==> src/rtl/btn_toggle_gen.sv <==
// Button synchronizer, debouncer and toggle-pulse generator for the T flip-flop.
// Optional auto-repeat while held: define BTN_AUTO_REPEAT_EN.
module btn_toggle_gen #(
  parameter int DB_CYCLES     = 16,
  parameter int REPEAT_DELAY  = 64,
  parameter int REPEAT_PERIOD = 16
) (
  input  logic       clk,
  input  logic       reset,
  input  logic       btn_in,
  input  logic       enable,
  output logic       t_out,
  output logic       btn_state,
  output logic [7:0] press_count
);

  localparam int DW = $clog2(DB_CYCLES + 1);
  localparam logic [DW-1:0] DB_LAST = DW'(DB_CYCLES - 1);

  typedef enum logic [1:0] {
    IDLE,
    PRESS_CHK,
    HELD,
    RELEASE_CHK
  } state_t;

  state_t        state;
  logic          s1;
  logic          btn_s;
  logic [DW-1:0] db_cnt;

`ifdef BTN_AUTO_REPEAT_EN
  localparam int RMAX = (REPEAT_DELAY > REPEAT_PERIOD) ?
                        REPEAT_DELAY : REPEAT_PERIOD;
  localparam int RW = $clog2(RMAX + 1);
  localparam logic [RW-1:0] DLY_LAST = RW'(REPEAT_DELAY - 1);
  localparam logic [RW-1:0] PER_LAST = RW'(REPEAT_PERIOD - 1);

  logic [RW-1:0] rpt_cnt;
  logic          rpt_phase;
  logic [RW-1:0] rpt_lim;

  assign rpt_lim = rpt_phase ? PER_LAST : DLY_LAST;
`endif

  always_ff @(posedge clk) begin
    if (reset) begin
      s1          <= 1'b0;
      btn_s       <= 1'b0;
      state       <= IDLE;
      db_cnt      <= '0;
      t_out       <= 1'b0;
      btn_state   <= 1'b0;
      press_count <= 8'd0;
`ifdef BTN_AUTO_REPEAT_EN
      rpt_cnt     <= '0;
      rpt_phase   <= 1'b0;
`endif
    end else begin
      s1    <= btn_in;
      btn_s <= s1;
      t_out <= 1'b0;
      unique case (state)
        IDLE: begin
          if (btn_s) begin
            state  <= PRESS_CHK;
            db_cnt <= '0;
          end
        end
        PRESS_CHK: begin
          if (!btn_s) begin
            state <= IDLE;
          end else if (db_cnt == DB_LAST) begin
            state       <= HELD;
            btn_state   <= 1'b1;
            t_out       <= enable;
            press_count <= press_count + 8'(enable);
`ifdef BTN_AUTO_REPEAT_EN
            rpt_cnt     <= '0;
            rpt_phase   <= 1'b0;
`endif
          end else begin
            db_cnt <= db_cnt + 1'b1;
          end
        end
        HELD: begin
          if (!btn_s) begin
            state  <= RELEASE_CHK;
            db_cnt <= '0;
          end
`ifdef BTN_AUTO_REPEAT_EN
          // repeat timing pauses while a release is being qualified
          else if (rpt_cnt == rpt_lim) begin
            t_out       <= enable;
            press_count <= press_count + 8'(enable);
            rpt_phase   <= 1'b1;
            rpt_cnt     <= '0;
          end else begin
            rpt_cnt <= rpt_cnt + 1'b1;
          end
`endif
        end
        RELEASE_CHK: begin
          if (btn_s) begin
            state <= HELD;
          end else if (db_cnt == DB_LAST) begin
            state     <= IDLE;
            btn_state <= 1'b0;
          end else begin
            db_cnt <= db_cnt + 1'b1;
          end
        end
        default: state <= IDLE;
      endcase
    end
  end

endmodule

==> config.mk <==
export PLATFORM = ihp-sg13g2
export DESIGN_NAME = btn_toggle_gen
export DESIGN_NICKNAME = d
export VERILOG_FILES = /design/src/rtl/btn_toggle_gen.sv
export SDC_FILE = /design/constraint.sdc
export NUM_CORES = 1
export LEC_CHECK = 0
export BUFFER_PORTS_ARGS = -buffer_cell sg13g2_buf_4
export CAP_MARGIN = 40
export CORE_UTILIZATION = 40
export CTS_BUF_LIST = sg13g2_buf_2
export DETAILED_ROUTE_END_ITERATION = 8
export PLACE_DENSITY = 0.7
export SETUP_SLACK_MARGIN = 0.05
export SLEW_MARGIN = 20
export SYNTH_ARGS = -nofsm -noshare
export SYNTH_HDL_FRONTEND = slang
export SYNTH_SLANG_ARGS = --single-unit
==> constraint.sdc <==
create_clock -name clk -period 2.6 [get_ports clk]
set_clock_uncertainty 0.1 [all_clocks]
set_input_delay 0.26 -clock clk [delete_from_list [all_inputs] [get_ports clk]]
set_output_delay 0.26 -clock clk [all_outputs]
set_load 0.02 [all_outputs]
======== Yosys cells after proc, flatten, opt, wreduce, memory -nomap -nowiden ========
Index checks and enable logic that the tools add are counted.
storage, ports and cells
  register bits after elaboration ......... 19
  output and inout port bits .............. 10
  logic and storage cells ................. 49
cells by class
  add/subtract/negate cells ............... 2
  equal/unequal tests ..................... 12
  multiplexer cells ....................... 18
  bitwise operators ....................... 3
  reduce and logical (&&, ||, !) cells .... 7
operators with widths
  operator                                       number
  2-to-1 mux 5 bit                               5
  case mux 5 bit (4 select lines)                1
  2-to-1 mux 2 bit                               6
  != test 2 bit, second input constant           6
  adder 8 x 1 -> 8 bit                           1
  case mux 2 bit (4 select lines)                1
  AND reduction 4 bit                            2
  != test 3 bit, second input constant           2
  adder 5 x 1 -> 5 bit, second input constant    1
  == test 5 x 4 -> 1 bit, second input constant  1
  AND reduction 5 bit                            1
  == test 2 bit, second input constant           2
  2-to-1 mux 1 bit                               4
  OR reduction 4 bit                             1
  inverter 1 bit                                 3
  AND reduction 3 bit                            1
  == test 2 x 1 -> 1 bit, second input constant  1
  zero test 2 bit                                1
  case mux 1 bit (2 select lines)                1
  nonzero test 2 bit                             1

======== Depth between registers and ports, before layout ========
Gate-level depths: netlist of the first run.
  depth after elaboration ................. 4
  gate-level depth with buffers ........... 5

======== Worst setup path before layout of the first run ========
No wires, ideal clock.
  path type ............................... reg2reg
  start ................................... register press_count[0]
  end ..................................... register press_count[7]
  setup time .............................. 0.122 ns
  data arrival time ....................... 0.954 ns
  setup slack ............................. 1.424 ns
  stages on the path, launching flop included .. 5
  path buffers ............................ 0
  path through ............................ dfrbpq_1 and4_1 nand4_1 nor3_1 mux2_1
on the way
  cells in the longest elaborated chain, start to end .. 1
ends and longest elaborated chain
  item                      line  text
  start: declaration        14    output logic [7:0] press_count
  start signal: assignment  77    press_count <= press_count + 8'(enable);
  adder 8 x 1 -> 8 bit      77
Every way passes these cells.
A chain may end at the register's enable or synchronous reset.

======== Worst setup path after layout of the first run ========
  start ................................... register db_cnt[0]
  end ..................................... register press_count[3]
on the way
  cells in the longest elaborated chain, start to end .. 2
ends and longest elaborated chain
  item                           line  text
  start: declaration             30    logic [DW-1:0] db_cnt;
  start signal: assignment       83    db_cnt <= db_cnt + 1'b1;
  start signal: assignment       110   db_cnt <= db_cnt + 1'b1;
  == test 5 x 4 -> 1 bit         73    end else if (db_cnt == DB_LAST) begin
  AND reduction 3 bit (no line)  --
Every way passes these cells.

==> results of run 1 <==
==> power by group through the flow <==
stage,clock (mW),combinational [mW],sequential (mW)
final,0.0964,0.0168,0.399
after global routing,0.113,0.0193,0.398
after CTS,0.103,0.0166,0.398
after detailed placement,0,0.0165,0.405
after global placement,0,0.0164,0.405
after floorplan,0,0.00950,0.405
==> final cells by class <==
type | count | area [um^2]
fill | 219 | 1865
sequential | 19 | 930.8
multi-input combinational | 71 | 722.1
timing repair buffer | 15 | 203.2
tie | 19 | 137.9
clock buffer | 5 | 45.36
inverter | 7 | 38.10
clock inverter | 1 | 5.443
==> synthesized netlist by cell type <==
master,count
nor4_2,1
a221oi_1,1
nand2_1,5
nor3_1,4
or4_1,1
or2_1,1
nand3b_1,3
nand3_1,4
a21oi_1,10
xor2_1,1
nand4_1,4
buf_1,2
nor2_1,7
a22oi_1,1
nor2b_1,6
and4_1,1
inv_1,7
nand2b_1,4
tiehi,1
mux2_1,3
xnor2_1,2
and3_2,1
o21ai_1,10
or3_1,1
buf_2,1
dfrbpq_1,19
==> registers in the layout, indices dropped and copies added, names as in the netlist <==
register     cells
t_out            1
state            2
db_cnt           5
btn_state        1
press_count      8
s1               1
btn_s            1
==> path summary, 6_finish.rpt <==
kind,start,to,slack (ns)
min reg2reg,s1$_SDFF_PP0_,btn_s$_SDFF_PP0_,0.17
max reg2reg,db_cnt[0]$_SDFFE_PP0P_,press_count[3]$_SDFFE_PP0P_,1.30
max,db_cnt[0]$_SDFFE_PP0P_,press_count[3]$_SDFFE_PP0P_,1.30
min,reset,press_count[5]$_SDFFE_PP0P_,0.13
==> critical path, cell delays in order (launching register included) <==
cell	delay, ns
dfrbpq_1	0.24
nand3_1	0.27
or4_1	0.33
or3_1	0.17
a21oi_1	0.07
==> logic make-up after synthesis <==
group / count (synthesis) / synth area share (%)
and+or+nand+nor: 43 / 24.24
AOI/OAI and AO/OA: 22 / 12.01
DFF: 19 / 54.06
buffers and inverters: 10 / 3.583
xor gates and xnor gates: 3 / 2.529
muxes: 3 / 3.161
other: 1 / 0.4215
==> layer usage <==
layer   GRT usage, %  routed length, um
Metal3         6.414               1076
Metal5             0                  0
Metal2         10.09               1380
Metal4             0                 25
==> results.ini, run 1 <==
[sta]
final-hold-violation-count=0
final.period_utilization_pct=49.84
setup_violations=0
tightest_slew_ns=0.2626
setup_ws_ns=1.304
drv_fanout=0
tns_ns=0
final_max_slew_viol_count=0
max_freq_mhz=771.7
max-slew-margin-rel_pct=89.53
min_period_ns=1.296
rsz0062_at_grt=no
timing.hold.ws_ns=0.1272

[power]
p_comb_share_pct=3.3
switchingPower_uw=69.17
power_uw=512.0
powerDensity_nw_per_um2=245.8
clkPwrFrac_pct=18.8
seqPwrFrac_pct=77.9
leakagePower_nw=126.2
internal_power_uw=442.7
power.share.switching_pct=13.51
vdd_drop_max_uv=3307

[cts]
clk_pin_slew_ns=0.05
clk_path_buf_depth=2
cts-root-buf=buf_2
clk_latency_ns=0.18
cts_buffers=5
cts_tree=done
postCtsResizedCells=0
clkSinkCount=19
htreeDepth=2
cts_hold_buf=0
cts_setup_buffers=0

[finish]
diodes=0
utilization_pct=52.76
syn_to_final_growth_pct=20.97
fin_area_um2=2083
nets=142
drive_gt1_share_pct=14.60
layout_common_cells=dfrbpq_1 (19), tiehi (19), buf_4 (13)
final_cells=137

[global_routing]
grt_max_degree=9
grt_usage_pct=4.016
antenna_found_initial=0
gr-total-overflow=0
grt_pass1_vias=793
grt_pass1_wl_um=4219

[setup_path]
cp_max_fo=7
endpoint_kind=flip-flop
critPathKind=flip-flop to flip-flop
cp.arrival_ns=1.26
crit_path_start_kind=flip-flop
reg2regPathDepth=4
crit_required_ns=2.56

[drt]
drtPass1Iterations=4
routed_via_density=5.372
post_drt_wl_per_cell_um=18.11
route.detailed.drc=0
drtIter0Drc=32
vias=736
routed_wl_um=2481
ant_nets=0

[hold_path]
hold_path.class=input pin to flip-flop
whs_path_depth=2

[floorplan]
dieHeight_um=100.6
die_w_um=100.6
rows=16
core_um2=3948
initial_core_util_pct=43.61
taps=0
num_io_pins=14
die-area_um2=10120

[logic_synthesis]
yosysSeqAreaShare_pct=54.06
synthCells=101
yosysWarnings=1
avgSynthCellArea_um2=17.05
ys_ff_latch=19
synthTopCellsByArea=dfrbpq_1 (54%), a21oi_1 (5.3%), o21ai_1 (5.3%), mux2_1 (3.2%), nor2b_1 (3.2%)
synth_area_um2=1722
synthDistinctLibCells=26
yosysTopAreaCell=dfrbpq_1
synth_top_area_share_pct=54.06

[placement]
dpl_cell_area_um2=2032
dp_slack_ns=1.324
place.gp.congestion=0.4545
dpl.cell_count=131
dp_hpwl_um=1926
port_buffers=13

[outcome]
status=finished, final reports clean

[flow_run]
drv_cap=0

No activity file was read; power rests on OpenSTA's default activity.
==> run 2, diff against run 1 <==
- clock period: 2.6 -> 1.2 ns (I/O delays scaled with it)
==> run 2 against run 1 <==
  * Flip-flop and latch count stayed put
  * First-iteration DRC count up 75%
  * Routed wire length is 18% higher
  * Global-route usage up 0.34 points
  * Critical path depth rose by 1
  * Sequential share of layout area fell by 3.6 points
  * Non-clock buffer count grew 21
  * Critical endpoint is now press_count[7]$_SDFFE_PP0P_
  * Largest power group unchanged
  * Highest routed layer unchanged
==> results.ini, run 2 (synthesized netlist as in run 1, its figures left out) <==
[setup_path]
slowest_delay_ns=0.21
cp.arrival_ns=1.14
endpoint_kind=flip-flop
crit_path_start_kind=flip-flop
critPathKind=flip-flop to flip-flop
crit_required_ns=1.17
cp_slowest_cell=dfrbpq_2
path_buf_inv=1
crit_chain=nor2b_1 -> nand4_1 -> buf_2 -> nor3_2 -> mux2_1
r2r_setup_slack_ns=0.04
cp_max_fo=5
path_delay_family=simple AND/OR/NAND/NOR gates

[global_routing]
grt_usage_pct=4.359
top_usage_layer=Metal2
grt_max_degree=9
use_metal4_pct=0
grt_pass1_wl_um=4708
gr-total-overflow=0
use_metal2_pct=12.22
antenna_found_initial=0
use_metal3_pct=6.002
grt_pass1_vias=815

[finish]
nFillCells=213
largest_reg_flops=8
final_cells=160
utilization_pct=58.13
regMostFlops=press_count
diodes=0
layout_common_cells=tiehi (19), buf_1 (18), buf_4 (14)
drive_gt1_share_pct=21.25
reg_top3=press_count x8, db_cnt x5, state x2
nets=163
syn_to_final_growth_pct=33.30
mostFrequentLayoutCell=tiehi

[cts]
htreeDepth=2
clkSinkCount=19
cts_tree=done
cts-root-buf=buf_2
clk_pin_slew_ns=0.06
cts_buffers=5
clk_path_buf_depth=2
clk_latency_ns=0.19

[sta]
final_max_slew_viol_count=0
timing.hold.ws_ns=0.04307
min_period_ns=1.162
tightest_slew_ns=0.2284
max-slew-margin-rel_pct=90.89
drv_fanout=0
final.period_utilization_pct=96.86
setup_ws_ns=0.03771
tns_ns=0
max_freq_mhz=860.4
rsz0062_at_grt=yes
final-hold-violation-count=0
setup_violations=0

[floorplan]
die_w_um=100.6
taps=0
rows=16
dieHeight_um=100.6
initial_core_util_pct=43.61
num_io_pins=14
die-area_um2=10120
core_um2=3948

[placement]
dp_hpwl_um=2107
dpl.cell_count=140
port_buffers=13
dp_slack_ns=0.02618
place.gp.congestion=0.4704

[drt]
drtIter0Drc=56
vias=829
post_drt_wl_per_cell_um=18.36
routed_via_density=5.181
ant_nets=0
routed_wl_um=2938
route.detailed.drc=0
drtPass1Iterations=4

[power]
leakagePower_nw=116.3
vdd_drop_max_uv=3940
powerDensity_nw_per_um2=504.6

[flow_run]
drv_cap=0

[hold_path]
hold_path.class=input pin to flip-flop

[outcome]
status=finished, final reports clean

==> run 2: metal layers <==
| metal | vias up | share of wire (%) | routed length (um) |
|---|---|---|---|
| Metal5 | - | 0 | 0 |
| Metal4 | 0 | 0.75 | 22 |
| Metal3 | 6 | 40 | 1174 |
| Metal2 | 359 | 59 | 1740 |
| Metal1 | 464 | - | - |
==> run 2: path summary, 6_finish.rpt <==
| check | from | depth (start not counted) | end |
|---|---|---|---|
| worst max-delay path | db_cnt[3]$_SDFFE_PP0P_ | 5 | press_count[7]$_SDFFE_PP0P_ |
| worst min-delay path | reset | 3 | db_cnt[4]$_SDFFE_PP0P_ |
| worst max register to register | db_cnt[3]$_SDFFE_PP0P_ | 5 | press_count[7]$_SDFFE_PP0P_ |
| worst min register to register | s1$_SDFF_PP0_ | 1 | btn_s$_SDFF_PP0_ |
==> run 2: where the power goes <==
group	total [mW]	switching [mW]	internal [mW]
clock	0.255	0.138	0.117
sequential	0.863	0.00343	0.860
combinational	0.0402	0.0241	0.0161
total	1.16	0.165	0.993
==> run 2: repair_timing <==
action / in CTS / in global routing
hold endpoints to repair: 1 / 0
endpoints found under the setup margin: 6 / 12
gates resized for setup: 0 / 8
pin swaps: 4 / 6
hold buffers: 1 / 0
setup buffers: 5 / 6
gates cloned: 0 / 0
==> run 2: tightest hold or removal path, delay by kind of cell <==
family	cells	cell delay, ns
buffers and inverters	1	0.09
AOI/OAI and AO/OA	1	0.03
and+or+nand+nor	1	0.07
==> run 2: area by class of cell <==
class                   count  area, um^2  area share [%]
inverters                   7       38.10           1.660
clock buffers               7       63.50           2.767
clock inverters             1       5.443          0.2372
flip-flops and latches     19       943.5           41.11
repair buffers             36       377.4           16.44
tie cells                  19       137.9           6.008
multi-input cells          71       729.4           31.78
==> run 2: per-stage QoR <==
step | area (um^2) | power [mW]
2_1_floorplan | 1856 | 0.8989
3_3_place_gp | 2101 | 0.9136
3_5_place_dp | 2101 | 0.9141
4_1_cts | 2224 | 1.167
5_1_grt | 2295 | 1.199
6_report | 2295 | 1.158
==> run 3, diff against run 2 <==
- ABC_CLOCK_PERIOD_IN_PS: unset -> 1000
- BUFFER_PORTS_ARGS: -buffer_cell sg13g2_buf_4 -> unset
- DONT_BUFFER_PORTS: unset -> 1
- PLACE_DENSITY: 0.7 -> 0.68
- clock period: 1.2 -> 1 ns (I/O delays scaled with it)
==> run 3 against run 2 <==
  * Combinational power is 17% lower
  * Register-to-register slack lost 0.14 ns
  * Final cell count increased by 3.1%
  * The flow now finishes with violations (negative hold slack, negative setup slack)
  * Via count grew 3.4%
  * Non-clock buffer count grew 5
==> results.ini, run 3 (synthesized netlist as in run 1, its figures left out) <==
[drt]
drtIter0Drc=67
wl_metal2_um=1926
route.metal4.wl_um=92
wl_metal3_um=1215
route.detailed.drc=0
ant_nets=0
vias=857
routed_via_density=5.194
drtPass1Iterations=4
routed_wl_um=3233
post_drt_wl_per_cell_um=19.59

[floorplan]
rows=16
initial_core_util_pct=43.61
die-area_um2=10120
die_w_um=100.6
core_um2=3948
num_io_pins=14
taps=0
dieHeight_um=100.6

[finish]
mostFrequentLayoutCell=buf_1
nets=168
reg_top3=press_count x8, db_cnt x5, state x2
syn_to_final_growth_pct=32.03
diodes=0
drive_gt1_share_pct=18.18
fin_area_um2=2273
largest_reg_flops=8
regMostFlops=press_count
layout_common_cells=buf_1 (36), tiehi (19), dfrbpq_2 (12)

[placement]
port_buffers=0
dp_hpwl_um=2280
dpl_cell_area_um2=2047
place.gp.congestion=0.4827
dp_slack_ns=-0.1368

[sta]
final-hold-violation-count=17
final_max_slew_viol_count=0
setup_ws_ns=-0.1066
drv_fanout=0
setup_violations=13
rsz0062_at_grt=yes
max-slew-margin-rel_pct=92.18
final.period_utilization_pct=110.7
timing.hold.ws_ns=-0.1564
max_freq_mhz=903.6
min_period_ns=1.107
tightest_slew_ns=0.1961

[setup_path]
crit_required_ns=0.99
r2r_start=db_cnt[1]$_SDFFE_PP0P_
path_buf_inv=2
cp.arrival_ns=1.10
critPathKind=flip-flop to flip-flop
critical_path.startpoint=db_cnt[1]$_SDFFE_PP0P_
endpoint=press_count[4]$_SDFFE_PP0P_
slowest_delay_ns=0.21
crit_chain=nand3_1 -> nor4_2 -> buf_2 -> buf_1 -> nand2_2 -> mux2_1
path_delay_family=simple AND/OR/NAND/NOR gates
reg2regPathDepth=6
crit_path_start_kind=flip-flop
endpoint_kind=flip-flop
cp_slowest_cell=dfrbpq_2
cp_max_fo=5
reg2reg_to=press_count[4]$_SDFFE_PP0P_
r2r_setup_slack_ns=-0.11
cp.depth=6

[power]
powerDensity_nw_per_um2=609.6
switchingPower_uw=199.1
internal_power_mw=1.187
power_mw=1.386
p_comb_share_pct=2.4
leakagePower_nw=110.2
power.share.switching_pct=14.37
vdd_drop_max_uv=5877
seqPwrFrac_pct=75.0
clkPwrFrac_pct=22.6

[cts]
cts_tree=done
cts_hold_buf=2
clk_path_buf_depth=2
htreeDepth=2
clk_pin_slew_ns=0.06
cts_buffers=5
cts-root-buf=buf_2
clkSinkCount=19
clk_latency_ns=0.20

[global_routing]
grt_max_degree=23
grt_pass1_wl_um=5371
grt_pass1_vias=839
antenna_found_initial=0
grt_usage_pct=5.183
gr-total-overflow=0

[outcome]
status=finished, violations left
violations=negative hold slack, negative setup slack

[hold_path]
hold_path.class=input pin to flip-flop

[flow_run]
drv_cap=0

run 3: cell types whose count changed in the layout (fill, tap and decap cells not counted), sizes merged:
cell	previous run	this run
buf	42	46
dlygate4sd3	1	2
run 3: worst min-delay path by stage:
stage	start	to	slack (ns)	cells past startpoint
2_1_floorplan	btn_in	s1$_SDFF_PP0_	0.09	1
3_3_place_gp	reset	press_count[5]$_SDFFE_PP0P_	0.06	1
3_5_place_dp	reset	state[1]$_SDFFE_PP0P_	0.07	1
4_1_cts	reset	state[1]$_SDFFE_PP0P_	-0.16	1
5_1_grt	reset	state[1]$_SDFFE_PP0P_	-0.17	1
6_report	reset	press_count[5]$_SDFFE_PP0P_	-0.16	1
run 3: routing by layer:
metal   track usage, %  share of wire [%]
Metal2           14.35                 60
Metal3           7.127                 38
Metal4          0.1979                2.8
Metal5               0                  0
run 3: timing repair:
item | in CTS | in global routing
setup buffers | 5 | 6
endpoints found under the hold margin | 19 | 17
gates resized for setup | 6 | 5
endpoints found under the setup margin | 16 | 17
pin swaps | 9 | 9
run 3: metrics by stage:
stage,util [%],setup TNS [ns],std cells
2_1_floorplan,-,-0.3502,119
3_3_place_gp,51.84,-0.5195,144
3_5_place_dp,51.84,-0.8280,144
4_1_cts,55.70,-0.7868,159
5_1_grt,57.58,-1.733,165
6_report,57.58,-0.8203,165
run 3: cell type report:
class,instances,area [um^2]
Tie cell,19,137.9
Sequential cell,19,952.6
Multi-Input combinational cell,71,754.8
Clock inverter,1,5.443
Fill cell,239,1675
Inverter,7,38.10
Timing Repair Buffer,41,321.1
Clock buffer,7,63.50
run 3: power by group through the flow:
stage	clock (mW)	sequential (mW)	combinational (mW)
2_1_floorplan	0	1.06	0.0247
3_3_place_gp	0	1.06	0.0244
3_5_place_dp	0	1.06	0.0245
4_1_cts	0.326	1.04	0.0290
5_1_grt	0.358	1.04	0.0388
6_report	0.314	1.04	0.0332
run 3: worst reg2reg max path, delay by kind of cell, from the launching register on:
| kind | cells | stage delay (ns) |
|---|---|---|
| buf+inv | 2 | 0.23 |
| simple gates | 3 | 0.33 |
| flops | 1 | 0.21 |
| mux | 1 | 0.13 |
